This run uses the ASAP7 PDK with modified .lib files. The gates' delay, capacitance and power values were changed, so the results differ from those of the original ASAP7. The other PDK files (.lef, .gds, wire RC) are unchanged.

[src/rtl/redmule_w_dbuf.sv]
// redmule_w_dbuf -- double-buffered weight staging buffer.
//
// Two banks of H rows x D elements. Rows are loaded one at a time into the
// write bank. A bank becomes readable once its last row lands. The read side
// presents one element per row on w_o and walks the element index on each
// shift_i. After reps_i full passes it hands the bank back to the writer.
//
// Ports
//   clk_i, rst_ni          clock, asynchronous active-low reset
//   clear_i                synchronous flush of counters/pointers/flags
//   load_valid_i/ready_o   row handshake; load_data_i carries D elements
//   width_i, height_i      valid elements per row / valid rows per bank
//   reps_i                 read passes per bank (0 behaves as 1)
//   shift_i                advance the read element index
//   w_o, w_valid_o         one element per row, valid while read bank full
//   full_o                 per-bank full flags

// Storage for one row position across both banks.
module redmule_w_dbuf_row #(
    parameter int unsigned D    = 18,
    parameter int unsigned BITW = 16,
    parameter int unsigned IW   = 5
) (
    input  logic                       clk_i,
    input  logic                       rst_ni,
    input  logic [1:0]                 we_i,
    input  logic [D-1:0][BITW-1:0]     row_i,
    input  logic                       rd_bank_i,
    input  logic [IW-1:0]              rd_idx_i,
    output logic [BITW-1:0]            elem_o
);

    logic [1:0][D-1:0][BITW-1:0] mem_q;

    always_ff @(posedge clk_i or negedge rst_ni) begin
        if (!rst_ni) begin
            mem_q <= '0;
        end else begin
            for (int b = 0; b < 2; b++) begin
                if (we_i[b]) mem_q[b] <= row_i;
            end
        end
    end

    assign elem_o = mem_q[rd_bank_i][rd_idx_i];

endmodule

module redmule_w_dbuf #(
    parameter int unsigned DW   = 288,
    parameter int unsigned BITW = 16,
    parameter int unsigned H    = 4,
    localparam int unsigned D   = DW / BITW,
    localparam int unsigned RW  = $clog2(H + 1),
    localparam int unsigned IW  = $clog2(D)
) (
    input  logic                clk_i,
    input  logic                rst_ni,
    input  logic                clear_i,
    input  logic                load_valid_i,
    output logic                load_ready_o,
    input  logic [DW-1:0]       load_data_i,
    input  logic [IW:0]         width_i,
    input  logic [RW-1:0]       height_i,
    input  logic [7:0]          reps_i,
    input  logic                shift_i,
    output logic [H*BITW-1:0]   w_o,
    output logic                w_valid_o,
    output logic [1:0]          full_o
);

    logic              wr_bank_q, wr_bank_d;
    logic              rd_bank_q, rd_bank_d;
    logic [RW-1:0]     wr_row_q,  wr_row_d;
    logic [IW-1:0]     rd_idx_q,  rd_idx_d;
    logic [7:0]        rd_pass_q, rd_pass_d;
    logic [1:0]        full_q,    full_d;

    logic              accept, shift_ok, row_last, idx_last, pass_last;
    logic [7:0]        reps_eff;
    logic              row_in_range;

    logic [D-1:0][BITW-1:0] wr_row_data;
    logic [H-1:0][BITW-1:0] lane;

    assign load_ready_o = !full_q[wr_bank_q];
    assign w_valid_o    = full_q[rd_bank_q];
    assign full_o       = full_q;

    assign accept    = load_valid_i && load_ready_o;
    assign shift_ok  = shift_i && w_valid_o;
    assign row_last  = (wr_row_q == RW'(H - 1));
    assign idx_last  = (rd_idx_q == IW'(D - 1));
    assign reps_eff  = (reps_i == 8'd0) ? 8'd1 : reps_i;
    assign pass_last = (rd_pass_q == reps_eff - 8'd1);

    // Rows beyond height_i are stored as all-zero so the read side never
    // has to know the configured shape.
    assign row_in_range = (wr_row_q < height_i);

    for (genvar d = 0; d < D; d++) begin : g_pad
        assign wr_row_data[d] = (row_in_range && (width_i > (IW+1)'(d)))
                              ? load_data_i[d*BITW +: BITW] : '0;
    end

    for (genvar h = 0; h < H; h++) begin : g_row
        logic       hit;
        logic [1:0] we;
        // clear_i wins over a load offered in the same cycle.
        assign hit = accept && !clear_i && (wr_row_q == RW'(h));
        assign we  = {hit && wr_bank_q, hit && !wr_bank_q};

        redmule_w_dbuf_row #(
            .D    (D),
            .BITW (BITW),
            .IW   (IW)
        ) i_row (
            .clk_i     (clk_i),
            .rst_ni    (rst_ni),
            .we_i      (we),
            .row_i     (wr_row_data),
            .rd_bank_i (rd_bank_q),
            .rd_idx_i  (rd_idx_q),
            .elem_o    (lane[h])
        );
    end

    assign w_o = w_valid_o ? lane : '0;

    // Read and write sides only ever touch different banks in the same
    // cycle (write needs !full, release needs full), so both updates to
    // full_d can be applied independently.
    always_comb begin
        wr_bank_d = wr_bank_q;
        rd_bank_d = rd_bank_q;
        wr_row_d  = wr_row_q;
        rd_idx_d  = rd_idx_q;
        rd_pass_d = rd_pass_q;
        full_d    = full_q;
        if (clear_i) begin
            wr_bank_d = 1'b0;
            rd_bank_d = 1'b0;
            wr_row_d  = '0;
            rd_idx_d  = '0;
            rd_pass_d = '0;
            full_d    = '0;
        end else begin
            if (shift_ok) begin
                if (idx_last) begin
                    rd_idx_d = '0;
                    if (pass_last) begin
                        rd_pass_d         = '0;
                        rd_bank_d         = !rd_bank_q;
                        full_d[rd_bank_q] = 1'b0;
                    end else begin
                        rd_pass_d = rd_pass_q + 8'd1;
                    end
                end else begin
                    rd_idx_d = rd_idx_q + IW'(1);
                end
            end
            if (accept) begin
                if (row_last) begin
                    wr_row_d          = '0;
                    wr_bank_d         = !wr_bank_q;
                    full_d[wr_bank_q] = 1'b1;
                end else begin
                    wr_row_d = wr_row_q + RW'(1);
                end
            end
        end
    end

    always_ff @(posedge clk_i or negedge rst_ni) begin
        if (!rst_ni) begin
            wr_bank_q <= 1'b0;
            rd_bank_q <= 1'b0;
            wr_row_q  <= '0;
            rd_idx_q  <= '0;
            rd_pass_q <= '0;
            full_q    <= '0;
        end else begin
            wr_bank_q <= wr_bank_d;
            rd_bank_q <= rd_bank_d;
            wr_row_q  <= wr_row_d;
            rd_idx_q  <= rd_idx_d;
            rd_pass_q <= rd_pass_d;
            full_q    <= full_d;
        end
    end

    // Shape and repeat count must hold steady while any bank is mid-load
    // or being read out.
    logic busy;
    assign busy = (wr_row_q != '0) || w_valid_o;

    a_cfg_stable: assert property (
        @(posedge clk_i) disable iff (!rst_ni || clear_i)
        busy |-> ($stable(width_i) && $stable(height_i) && $stable(reps_i))
    );

endmodule

[config.mk]
export PLATFORM = asap7
export DESIGN_NAME = redmule_w_dbuf
export DESIGN_NICKNAME = d
export VERILOG_FILES = /design/src/rtl/redmule_w_dbuf.sv
export SDC_FILE = /design/constraint.sdc
export NUM_CORES = 2
export LEC_CHECK = 0
export BUFFER_PORTS_ARGS = -buffer_cell BUFx2_ASAP7_75t_R
export CAP_MARGIN = 40
export CORE_MARGIN = 1
export CORE_UTILIZATION = 55
export CORNER = WC
export DETAILED_ROUTE_END_ITERATION = 12
export PLACE_DENSITY = 0.73
export RECOVER_POWER = 100
export SLEW_MARGIN = 20
export SYNTH_ARGS = -nofsm -noshare
export SYNTH_HDL_FRONTEND = slang
export SYNTH_HIERARCHICAL = 1
export SYNTH_MINIMUM_KEEP_SIZE = 0
export SYNTH_SLANG_ARGS = --single-unit
export WC_NLDM_LIB_FILES = /design/modified/asap7sc7p5t_AO_RVT_SS_nldm_211120.lib /design/modified/asap7sc7p5t_INVBUF_RVT_SS_nldm_220122.lib /design/modified/asap7sc7p5t_OA_RVT_SS_nldm_211120.lib /design/modified/asap7sc7p5t_SIMPLE_RVT_SS_nldm_211120.lib /design/modified/asap7sc7p5t_SEQ_RVT_SS_nldm_220123.lib
[constraint.sdc]
# times in ps, capacitances in fF
create_clock -name clk_i -period 1425 [get_ports clk_i]
set_clock_uncertainty 5 [all_clocks]
set_input_delay 142.5 -clock clk_i [delete_from_list [all_inputs] [get_ports clk_i]]
set_output_delay 142.5 -clock clk_i [all_outputs]
set_load 1 [all_outputs]
[asap7_excerpts/config.mk]
# From asap7/config.mk (excerpt)
# The design's config.mk overrides what is set with ?=.
export DONT_USE_CELLS          = *x1p*_ASAP7* *xp*_ASAP7*
export DONT_USE_CELLS          += SDF* ICG*
export MIN_ROUTING_LAYER       ?= M2
export MIN_CLK_ROUTING_LAYER   ?= M4
export MAX_ROUTING_LAYER       ?= M7
[asap7_excerpts/tech.lef]
# From asap7/lef/asap7_tech_1x_201209.lef (excerpt)
LAYER M1
  TYPE ROUTING ;
  DIRECTION VERTICAL ;
  PITCH 0.036 ;
  WIDTH 0.018 ;
END M1
LAYER M2
  TYPE ROUTING ;
  DIRECTION HORIZONTAL ;
  WIDTH 0.018 ;
  PITCH 0.045 0.036 ;
END M2
LAYER M3
  TYPE ROUTING ;
  DIRECTION VERTICAL ;
  PITCH 0.036 ;
  WIDTH 0.018 ;
END M3
LAYER M4
  TYPE ROUTING ;
  DIRECTION HORIZONTAL ;
  PITCH 0.048 ;
  WIDTH 0.024 ;
END M4
LAYER M5
  TYPE ROUTING ;
  DIRECTION VERTICAL ;
  PITCH 0.048 ;
  WIDTH 0.024 ;
END M5
LAYER M6
  TYPE ROUTING ;
  DIRECTION HORIZONTAL ;
  PITCH 0.064 ;
  WIDTH 0.032 ;
END M6
LAYER M7
  TYPE ROUTING ;
  DIRECTION VERTICAL ;
  PITCH 0.064 ;
  WIDTH 0.032 ;
  TYPE ROUTING ;
  DIRECTION VERTICAL ;
END M7
# From asap7/lef/asap7sc7p5t_28_R_1x_220121a.lef (excerpt)
SITE asap7sc7p5t
  CLASS CORE ;
  SIZE 0.054 BY 0.270 ;
END asap7sc7p5t
[asap7_excerpts/setRC.tcl]
# From asap7/setRC.tcl (excerpt)
# kohm/um and fF/um, for estimates until the routed wires are extracted.
set_layer_rc -layer M2 -resistance 4.62311E-02 -capacitance 1.84542E-01
set_layer_rc -layer M3 -resistance 3.63251E-02 -capacitance 1.53955E-01
set_layer_rc -layer M4 -resistance 2.03083E-02 -capacitance 1.89434E-01
set_layer_rc -layer M5 -resistance 1.93005E-02 -capacitance 1.71593E-01
set_layer_rc -layer M6 -resistance 1.18619E-02 -capacitance 1.76146E-01
set_layer_rc -layer M7 -resistance 1.25311E-02 -capacitance 1.47030E-01
set_wire_rc -signal -resistance 3.23151E-02 -capacitance 1.73323E-01
set_wire_rc -clock -resistance 5.13971E-02 -capacitance 1.44549E-01
[asap7_excerpts/modified/cells.lib]
/* modified .lib: these are not the original PDK's values */
/* Excerpt of the modified library that the flow read. It holds, for a selection of cell families,
   the type with the most total area after synthesis. Some cells of the worst setup path after
   synthesis are included. Delay tables are given for some arcs of that path, cut to the rows and
   columns near its slews and loads. Of an arc's conditions, only those that set its delay on the
   path are kept. The other tables are samples, cut to their first index points. Units and nominal
   conditions, the same in each file, are given once. Everything else is left out. */
/* /design/modified/asap7sc7p5t_AO_RVT_SS_nldm_211120.lib (modified) */
library (asap7sc7p5t_AO_RVT_SS_nldm_211120) {
  delay_model : table_lookup;
  capacitive_load_unit (1,ff);
  leakage_power_unit : "1pW";
  time_unit : "1ps";
  voltage_unit : "1V";
  nom_voltage : 0.63;
  lu_table_template (delay_template_7x7_x1) {
    variable_1 : input_net_transition;
    variable_2 : total_output_net_capacitance;
  }
  power_lut_template (power_template_7x7_x1) {
    variable_1 : input_transition_time;
    variable_2 : total_output_net_capacitance;
  }
  cell (AO21x1_ASAP7_75t_R) {
    area : 0.08748;
    leakage_power () {
      value : 1930.64;
    }
    pin (Y) {
      direction : output;
      function : "(A1 * A2) + (B)";
      timing () {
        related_pin : "B";
        timing_sense : positive_unate;
        timing_type : combinational;
        when : "(!A1 * A2)";
        cell_fall (delay_template_7x7_x1) {
          index_1 ("20, 40, 80");
          index_2 ("0.72, 1.44");
          values ( \
            "57.9352, 65.6261", \
            "65.7483, 73.4432", \
            "77.0243, 85.277" \
          );
        }
      }
      internal_power () {
        related_pin : "B";
        when : "(!A1 * !A2)";
        rise_power (power_template_7x7_x1) {
          index_1 ("5, 10");
          index_2 ("0.72, 1.44");
          values ( \
            "0.0528431, 0.0545766", \
            "0.0513124, 0.053113" \
          );
        }
      }
    }
    pin (A1) {
      direction : input;
      capacitance : 0.545376;
    }
    pin (A2) {
      direction : input;
      capacitance : 0.559947;
    }
    pin (B) {
      direction : input;
      capacitance : 0.560889;
    }
  }
}
/* /design/modified/asap7sc7p5t_INVBUF_RVT_SS_nldm_220122.lib (modified) */
library (asap7sc7p5t_INVBUF_RVT_SS_nldm_211120) {
  lu_table_template (delay_template_7x7_x1) {
    variable_1 : input_net_transition;
    variable_2 : total_output_net_capacitance;
  }
  cell (BUFx2_ASAP7_75t_R) {
    area : 0.0729;
    leakage_power () {
      value : 2753.41;
    }
    pin (Y) {
      direction : output;
      function : "A";
    }
    pin (A) {
      direction : input;
      capacitance : 0.51663;
    }
  }
  cell (BUFx6f_ASAP7_75t_R) {
    area : 0.1458;
    pin (Y) {
      direction : output;
      function : "A";
      timing () {
        related_pin : "A";
        timing_sense : positive_unate;
        timing_type : combinational;
        cell_rise (delay_template_7x7_x1) {
          index_1 ("20, 40, 80, 160");
          index_2 ("2.88, 5.76, 11.52, 23.04");
          values ( \
            "32.352, 37.0097, 45.2725, 61.0244", \
            "40.5223, 45.1504, 53.5323, 69.273", \
            "52.0344, 56.9036, 65.4045, 81.2069", \
            "68.2642, 73.53, 82.2886, 98.141" \
          );
        }
      }
    }
    pin (A) {
      direction : input;
      capacitance : 1.14162;
    }
  }
  cell (INVx1_ASAP7_75t_R) {
    area : 0.04374;
    leakage_power () {
      value : 756.659;
    }
    pin (Y) {
      direction : output;
      function : "!A";
      timing () {
        related_pin : "A";
        timing_sense : negative_unate;
        timing_type : combinational;
        cell_rise (delay_template_7x7_x1) {
          index_1 ("20, 40, 80");
          index_2 ("5.76, 11.52");
          values ( \
            "65.8307, 116.59", \
            "76.3786, 126.984", \
            "97.3431, 148.106" \
          );
        }
      }
    }
    pin (A) {
      direction : input;
      capacitance : 0.601917;
    }
  }
}
/* /design/modified/asap7sc7p5t_OA_RVT_SS_nldm_211120.lib (modified) */
library (asap7sc7p5t_OA_RVT_SS_nldm_211120) {
  lu_table_template (delay_template_7x7_x1) {
    variable_1 : input_net_transition;
    variable_2 : total_output_net_capacitance;
  }
  cell (OA211x2_ASAP7_75t_R) {
    area : 0.11664;
    leakage_power () {
      value : 2918.14;
    }
    pin (Y) {
      direction : output;
      function : "(A1 * B * C) + (A2 * B * C)";
      timing () {
        related_pin : "C";
        timing_sense : positive_unate;
        timing_type : combinational;
        when : "(A1 * A2 * B)";
        cell_fall (delay_template_7x7_x1) {
          index_1 ("20, 40");
          index_2 ("1.44, 2.88");
          values ( \
            "66.8839, 73.8682", \
            "75.1232, 82.0683" \
          );
        }
      }
    }
    pin (A1) {
      direction : input;
      capacitance : 0.538496;
    }
    pin (A2) {
      direction : input;
      capacitance : 0.57287;
    }
    pin (B) {
      direction : input;
      capacitance : 0.434281;
    }
    pin (C) {
      direction : input;
      capacitance : 0.446436;
    }
  }
}
/* /design/modified/asap7sc7p5t_SIMPLE_RVT_SS_nldm_211120.lib (modified) */
library (asap7sc7p5t_SIMPLE_RVT_SS_nldm_211120) {
  lu_table_template (delay_template_7x7_x1) {
    variable_1 : input_net_transition;
    variable_2 : total_output_net_capacitance;
  }
  power_lut_template (power_template_7x7_x1) {
    variable_1 : input_transition_time;
    variable_2 : total_output_net_capacitance;
  }
  cell (AND2x2_ASAP7_75t_R) {
    area : 0.08748;
    leakage_power () {
      value : 2890.83;
    }
    pin (Y) {
      direction : output;
      function : "(A * B)";
      timing () {
        related_pin : "A";
        timing_sense : positive_unate;
        timing_type : combinational;
        cell_fall (delay_template_7x7_x1) {
          index_1 ("20, 40");
          index_2 ("1.44, 2.88");
          values ( \
            "48.5159, 55.1206", \
            "58.8128, 65.3928" \
          );
        }
      }
    }
    pin (A) {
      direction : input;
      capacitance : 0.447496;
    }
    pin (B) {
      direction : input;
      capacitance : 0.490388;
    }
  }
  cell (MAJx2_ASAP7_75t_R) {
    area : 0.13122;
    leakage_power () {
      value : 4089.79;
    }
    pin (Y) {
      direction : output;
      function : "(A * B) + (A * C) + (B * C)";
      timing () {
        related_pin : "A";
        timing_sense : positive_unate;
        timing_type : combinational;
        cell_rise (delay_template_7x7_x1) {
          index_1 ("5, 10, 20");
          index_2 ("1.44, 2.88, 5.76");
          values ( \
            "55.4925, 65.7991, 83.6472", \
            "58.1619, 68.4399, 86.3097", \
            "63.7569, 74.0122, 91.8481" \
          );
        }
      }
    }
    pin (A) {
      direction : input;
      capacitance : 0.783791;
    }
    pin (B) {
      direction : input;
      capacitance : 1.47518;
    }
    pin (C) {
      direction : input;
      capacitance : 1.2445;
    }
  }
  cell (NAND2x1_ASAP7_75t_R) {
    area : 0.08748;
    leakage_power () {
      value : 846.517;
    }
    pin (Y) {
      direction : output;
      function : "(!A) + (!B)";
      timing () {
        related_pin : "B";
        timing_sense : negative_unate;
        timing_type : combinational;
        cell_fall (delay_template_7x7_x1) {
          index_1 ("20, 40");
          index_2 ("0.72, 1.44");
          values ( \
            "17.6115, 22.3443", \
            "22.7326, 29.2319" \
          );
        }
      }
    }
    pin (A) {
      direction : input;
      capacitance : 1.07288;
    }
    pin (B) {
      direction : input;
      capacitance : 1.07236;
    }
  }
  cell (NOR2x1_ASAP7_75t_R) {
    area : 0.08748;
    leakage_power () {
      value : 1487.78;
    }
    pin (Y) {
      direction : output;
      function : "(!A * !B)";
      timing () {
        related_pin : "A";
        timing_sense : negative_unate;
        timing_type : combinational;
        cell_rise (delay_template_7x7_x1) {
          index_1 ("5, 10, 20");
          index_2 ("0.72, 1.44");
          values ( \
            "23.8454, 31.7971", \
            "26.6363, 34.647", \
            "31.4678, 39.5383" \
          );
        }
      }
      internal_power () {
        related_pin : "B";
        rise_power (power_template_7x7_x1) {
          index_1 ("5, 10, 20");
          index_2 ("0.72, 1.44");
          values ( \
            "0.128925, 0.130802", \
            "0.125469, 0.127719", \
            "0.12268, 0.124511" \
          );
        }
      }
    }
    pin (A) {
      direction : input;
      capacitance : 1.02482;
    }
    pin (B) {
      direction : input;
      capacitance : 1.04166;
    }
  }
  cell (OR3x1_ASAP7_75t_R) {
    area : 0.08748;
    leakage_power () {
      value : 1225.77;
    }
    pin (Y) {
      direction : output;
      function : "(A) + (B) + (C)";
    }
    pin (A) {
      direction : input;
      capacitance : 0.67549;
    }
    pin (B) {
      direction : input;
      capacitance : 0.628411;
    }
    pin (C) {
      direction : input;
      capacitance : 0.629052;
    }
  }
  cell (OR4x1_ASAP7_75t_R) {
    area : 0.10206;
    pin (Y) {
      direction : output;
      function : "(A) + (B) + (C) + (D)";
      timing () {
        related_pin : "C";
        timing_sense : positive_unate;
        timing_type : combinational;
        cell_fall (delay_template_7x7_x1) {
          index_1 ("20, 40");
          index_2 ("0.72, 1.44, 2.88");
          values ( \
            "99.791, 110.513, 127.68", \
            "105.668, 116.382, 133.57" \
          );
        }
      }
    }
    pin (A) {
      direction : input;
      capacitance : 0.681405;
    }
    pin (B) {
      direction : input;
      capacitance : 0.627152;
    }
    pin (C) {
      direction : input;
      capacitance : 0.622199;
    }
    pin (D) {
      direction : input;
      capacitance : 0.645684;
    }
  }
  cell (TIEHIx1_ASAP7_75t_R) {
    area : 0.04374;
    leakage_power () {
      value : 1.77178;
    }
    pin (H) {
      direction : output;
      function : "1";
    }
  }
  cell (XNOR2x2_ASAP7_75t_R) {
    area : 0.16038;
    leakage_power () {
      value : 3870.35;
    }
    pin (Y) {
      direction : output;
      function : "(A * B) + (!A * !B)";
      timing () {
        related_pin : "A";
        timing_sense : positive_unate;
        timing_type : combinational;
        when : "B";
        cell_rise (delay_template_7x7_x1) {
          index_1 ("5, 10, 20");
          index_2 ("1.44, 2.88");
          values ( \
            "40.9269, 48.48", \
            "42.6254, 50.1811", \
            "45.973, 53.5149" \
          );
        }
      }
    }
    pin (A) {
      direction : input;
      capacitance : 1.37133;
    }
    pin (B) {
      direction : input;
      capacitance : 1.30536;
    }
  }
}
/* /design/modified/asap7sc7p5t_SEQ_RVT_SS_nldm_220123.lib (modified) */
library (asap7sc7p5t_SEQ_RVT_SS_nldm_220123) {
  lu_table_template (delay_template_7x7) {
    variable_1 : input_net_transition;
    variable_2 : total_output_net_capacitance;
  }
  power_lut_template (passive_power_template_7x1) {
    variable_1 : input_transition_time;
  }
  cell (DFFASRHQNx1_ASAP7_75t_R) {
    area : 0.37908;
    leakage_power () {
      value : 3523.86;
    }
    pin (QN) {
      direction : output;
      function : "IQN";
      timing () {
        related_pin : "CLK";
        timing_sense : non_unate;
        timing_type : rising_edge;
        cell_fall (delay_template_7x7) {
          index_1 ("5, 10, 20");
          index_2 ("1.44, 2.88");
          values ( \
            "101.359, 117.4", \
            "103.453, 119.497", \
            "107.61, 123.659" \
          );
        }
      }
    }
    pin (CLK) {
      direction : input;
      capacitance : 0.442662;
      internal_power () {
        when : "(!D * !RESETN * !SETN * !QN)";
        rise_power (passive_power_template_7x1) {
          index_1 ("5, 10, 20");
          values ( \
            "0.148588, 0.147487, 0.145744" \
          );
        }
      }
    }
    pin (D) {
      direction : input;
      capacitance : 0.538367;
    }
    pin (RESETN) {
      direction : input;
      capacitance : 0.718106;
    }
    pin (SETN) {
      direction : input;
      capacitance : 1.04694;
    }
    ff (IQN,IQNN) {
      clear : "!SETN";
      clocked_on : "CLK";
      next_state : "!D";
      preset : "!RESETN";
    }
  }
}
The following results are with the modified .lib, not the original.
Cells and area after synthesis, for the excerpt's cell types --
Instances and area:
- DFFASRHQNx1 | count 2324, total area 880.982 um^2
- AO21x1 | count 2753, total area 240.832 um^2
- NOR2x1 | count 2311, total area 202.166 um^2
- OA211x2 | count 788, total area 91.912 um^2
- NAND2x1 | count 790, total area 69.109 um^2
- BUFx2 | count 851, total area 62.038 um^2
- AND2x2 | count 625, total area 54.675 um^2
- INVx1 | count 817, total area 35.736 um^2
- OR3x1 | count 118, total area 10.323 um^2
- OR4x1 | count 70, total area 7.144 um^2
- BUFx6f | count 29, total area 4.228 um^2
- XNOR2x2 | count 13, total area 2.085 um^2
- TIEHIx1 | count 5, total area 0.219 um^2
- MAJx2 | count 1, total area 0.131 um^2
- other types (23) | count 898, total area 102.920 um^2
- all cells | count 12393, total area 1764.501 um^2

Worst setup path after synthesis, arc by arc --
Ideal clock, no wire load.
Start of the path: path kind register to output, clock arrival at the launching flip-flop 0.0 ps
Arcs:
- DFFASRHQNx1 | arc CLK -> QN, transitions rise -> fall, slew at the input 0.0 ps, fanout 4, output load 2.80 fF, arc delay 114.4 ps
- INVx1 | arc A -> Y, transitions fall -> rise, slew at the input 67.0 ps, fanout 6, output load 7.33 fF, arc delay 104.4 ps
- BUFx6f | arc A -> Y, transitions rise -> rise, slew at the input 156.9 ps, fanout 4, output load 5.03 fF, arc delay 71.6 ps
- BUFx12f | arc A -> Y, transitions rise -> rise, slew at the input 29.4 ps, fanout 10, output load 10.45 fF, arc delay 40.5 ps
- BUFx3 | arc A -> Y, transitions rise -> rise, slew at the input 24.9 ps, fanout 10, output load 7.24 fF, arc delay 52.7 ps
- BUFx6f | arc A -> Y, transitions rise -> rise, slew at the input 50.0 ps, fanout 10, output load 10.72 fF, arc delay 55.3 ps
- NAND2x1 | arc B -> Y, transitions rise -> fall, slew at the input 39.9 ps, fanout 1, output load 0.44 fF, arc delay 20.2 ps
- OA211x2 | arc C -> Y, transitions fall -> fall, slew at the input 21.6 ps, fanout 1, output load 0.62 fF, arc delay 63.6 ps
- OR4x1 | arc C -> Y, transitions fall -> fall, slew at the input 22.5 ps, fanout 1, output load 0.56 fF, arc delay 98.2 ps
- AO21x1 | arc B -> Y, transitions fall -> fall, slew at the input 37.8 ps, fanout 1, output load 0.45 fF, arc delay 62.0 ps
- AO32x1 | arc A3 -> Y, transitions fall -> fall, slew at the input 24.5 ps, fanout 1, output load 0.44 fF, arc delay 78.9 ps
- AND2x2 | arc A -> Y, transitions fall -> fall, slew at the input 28.0 ps, fanout 1, output load 1.00 fF, arc delay 50.6 ps
At the end point: arrival 812.4 ps, data required time 1277.5 ps, setup slack 465.1 ps

The following results are with the modified .lib, not the original.
==> results.json <==
{
  "core-area_um2": 3190,
  "fin_cells": 15509,
  "setup_viol": 8,
  "port_buffers": 377,
  "routed_wl_um": 53900,
  "cts_max_path_buffers": 4,
  "start_kind": "register",
  "io_pins": 378,
  "die_area_um2": 3440,
  "clkTransAtPathRegs_ps": 26,
  "min_period_ps": 1444,
  "synth_seq_area_share_pct": 49.9,
  "avgSynthCellArea_um2": 0.142,
  "hold_viol_final": 0,
  "critPathKind": "reg2out",
  "cp.required_ps": 1278,
  "cts_buffers": 138,
  "holdWs_ps": 33.4,
  "synth_seq_cells": 2324,
  "hold_class": "in2reg",
  "insertedDiodeCount": 0,
  "drc_errors": 0,
  "first_pass_iters": 5,
  "fin_total_pwr_mw": 4.06,
  "rsz0062_at_grt": "true",
  "ir_worst_vdd_mv": 1.21,
  "p_leak_nw": 22500,
  "cp_slowest_stage_delay_ps": 212,
  "dp_slack_ps": 72.1,
  "hpwl_um": 38300,
  "antenna_left": 0,
  "vias": 132188,
  "dpl_cell_area_um2": 1880,
  "grt_pass1_wl_um": 75500,
  "avgViaCountPerCell": 8.52,
  "slowest_stage": "OR5x2",
  "root_buffer": "BUFx16f",
  "dp_cells": 15202,
  "tightest_slew_ps": 709,
  "first_global_vias": 112571,
  "cp.arrival_ps": 1296,
  "final_nets": 15092,
  "overflow": 0,
  "die_w_um": 58.6,
  "insertion_delay_ps": 215,
  "fmax_mhz": 693,
  "htree_levels": 4,
  "gp_congestion": 0.634,
  "grt_use_total_pct": 18.2,
  "syn_area_um2": 1760,
  "num_rows": 209,
  "power_density_nw_per_um2": 2070,
  "cts.sinks": 2324,
  "finalMaxSlewViolations": 3403,
  "grt_max_degree": 82,
  "fill_cells": 16049,
  "fp.dieH_um": 58.6,
  "status": "complete, but fails checks",
  "synthToLayoutAreaGrowth_pct": 11.1,
  "routedWlPerCell_um": 3.48,
  "min_period_over_period_pct": 101,
  "failed_checks": "slew limit, setup timing",
  "final_area_um2": 1960,
  "cpMostUsedCell": "BUFx2",
  "start_util_pct": 55.3,
  "layout_setup_ws_ps": -18.7,
  "cts_tree": "built",
  "cp_max_fo": 32,
  "drive_gt1_share_pct": 19.5,
  "yosys_warnings": 36,
  "dr.first_iter.drc_count": 4292,
  "crit_chain": "INVx6, BUFx2, NOR2x1, BUFx10, AOI22x1, AND3x1, OR5x2, AO32x1, AND2x2, BUFx2",
  "worstSetupEndpointType": "primary output",
  "synth.distinct_cells": 37,
  "relSlewSlack_pct": -122,
  "maxCapViolations": 0,
  "synthCells": 12393
}
[area by class of cell]
type                            count  area (µm²)  area share, %
Clock inverter                     46        4.23          0.216
Tie cell                         2324         102           5.19
Clock buffer                      192        67.7           3.45
Timing Repair Buffer              907        79.1           4.04
Sequential cell                  2324         881           44.9
Tap cell                          629        18.3          0.936
Inverter                          829        38.0           1.94
Timing Repair inverter              4       0.350         0.0179
Multi-Input combinational cell   8254         770           39.3
[what timing repair did]
action / in CTS / in global routing
pin swaps: 20 / 18
gates resized for setup: 91 / 39
hold buffers: 3 / 0
endpoints found under the setup margin: 64 / 50
hold endpoints to repair: 22 / 0
cloned: 4 / 2
setup buffers: 18 / 3
[Yosys cell counts, drive strengths merged]
cell type	number	area share [%]
AOI22	60	0.50
NAND3	3	0.027
AND4	4	0.023
OA21	170	0.98
AO21	2756	14
DFFASRHQN	2324	50
OR2	70	0.35
AO32	65	0.43
AND2	625	3.1
TIEHI	5	0.012
OR4	72	0.42
XOR2	2	0.018
AND3	164	0.81
OA211	788	5.2
BUF	981	4.4
AO22	1	0.0074
AND5	1	0.0066
NOR2	2319	12
OAI21	97	0.64
XNOR2	13	0.12
OR3	118	0.59
AOI221	69	0.80
INV	829	2.1
OR5	63	0.42
NOR3	1	0.0091
NAND2	790	3.9
AOI21	2	0.013
MAJ	1	0.0074
[worst max-delay path: cells and delay by family, from the launching register on]
family	cells	cell delay [ps]
buffers and inverters	4	287
DFF	1	133
AOI/OAI and AO/OA	2	201
and+or+nand+nor	4	432
[cells by family (layout without fill, tap and decap cells)]
group	count (synthesis)	count (layout)	synth area share, %
other	5	2324	0.0124
adder cells (fa/ha/maj)	1	1	0.00744
AO/OA/AOI/OAI	4008	4008	22.2
AND/OR/NAND/NOR	4230	4230	21.2
buffers and inverters	1810	1978	6.49
flip-flops	2324	2324	49.9
XOR/XNOR	15	15	0.136
[through the flow]
| stage | TNS, ps | util, % |
|---|---|---|
| global route | -639 | 61.4 |
| CTS | -16.3 | 61.4 |
| floorplan | 0 | - |
| finish | -48.4 | 61.4 |
| detailed placement | 0 | 59.0 |
| global placement | 0 | 58.8 |
[registers in the layout, indices dropped and copies added (netlist names)]
| name | count |
|---|---|
| full_o | 2 |
| g_row.i_row/mem_q | 2304 |
| rd_idx_q | 5 |
| wr_bank_q | 1 |
| wr_row_q | 3 |
| rd_pass_q | 8 |
| rd_bank_q | 1 |
[worst paths after layout]
kind,to,slack [ps],cells after the start,startpoint
max,w_o[57],-19,10,rd_idx_q[1]
min,wr_row_q[2],33,4,clear_i
max reg2reg,g_row[1].i_row/mem_q[92],-6,11,wr_bank_q
min reg2reg,rd_pass_q[4],110,1,rd_pass_q[4]
max in group asynchronous,g_row[3].i_row/mem_q[409],374,6,rst_ni
min in group asynchronous,g_row[1].i_row/mem_q[542],104,3,rst_ni
[routing by layer]
layer	vias up	wire length (µm)	track usage (%)
M1	43670	-	-
M2	74004	15300	40.2
M3	13451	26200	36.9
M4	1024	10500	8.94
M5	37	1850	3.84
M6	2	52	0.0376
M7	-	3	0
[cell usage in the layout, fill, tap and decap left out, drive strengths merged]
cell / n
AND2: 625
AND3: 164
AND4: 4
AND5: 1
AO21: 2756
AO22: 1
AO32: 65
AOI21: 2
AOI22: 60
AOI221: 69
BUF: 1099
CKINVDC: 5
DFFASRHQN: 2324
INV: 874
MAJ: 1
NAND2: 790
NAND3: 3
NOR2: 2319
NOR3: 1
OA21: 170
OA211: 788
OAI21: 97
OR2: 70
OR3: 118
OR4: 72
OR5: 63
TIEHI: 2324
XNOR2: 13
XOR2: 2
[where the power goes]
| part | internal (mW) | switching [mW] |
|---|---|---|
| clock | 0.706 | 0.560 |
| combinational | 0.493 | 0.596 |
| sequential | 1.37 | 0.311 |
No activity file was read; power rests on OpenSTA's default activity.
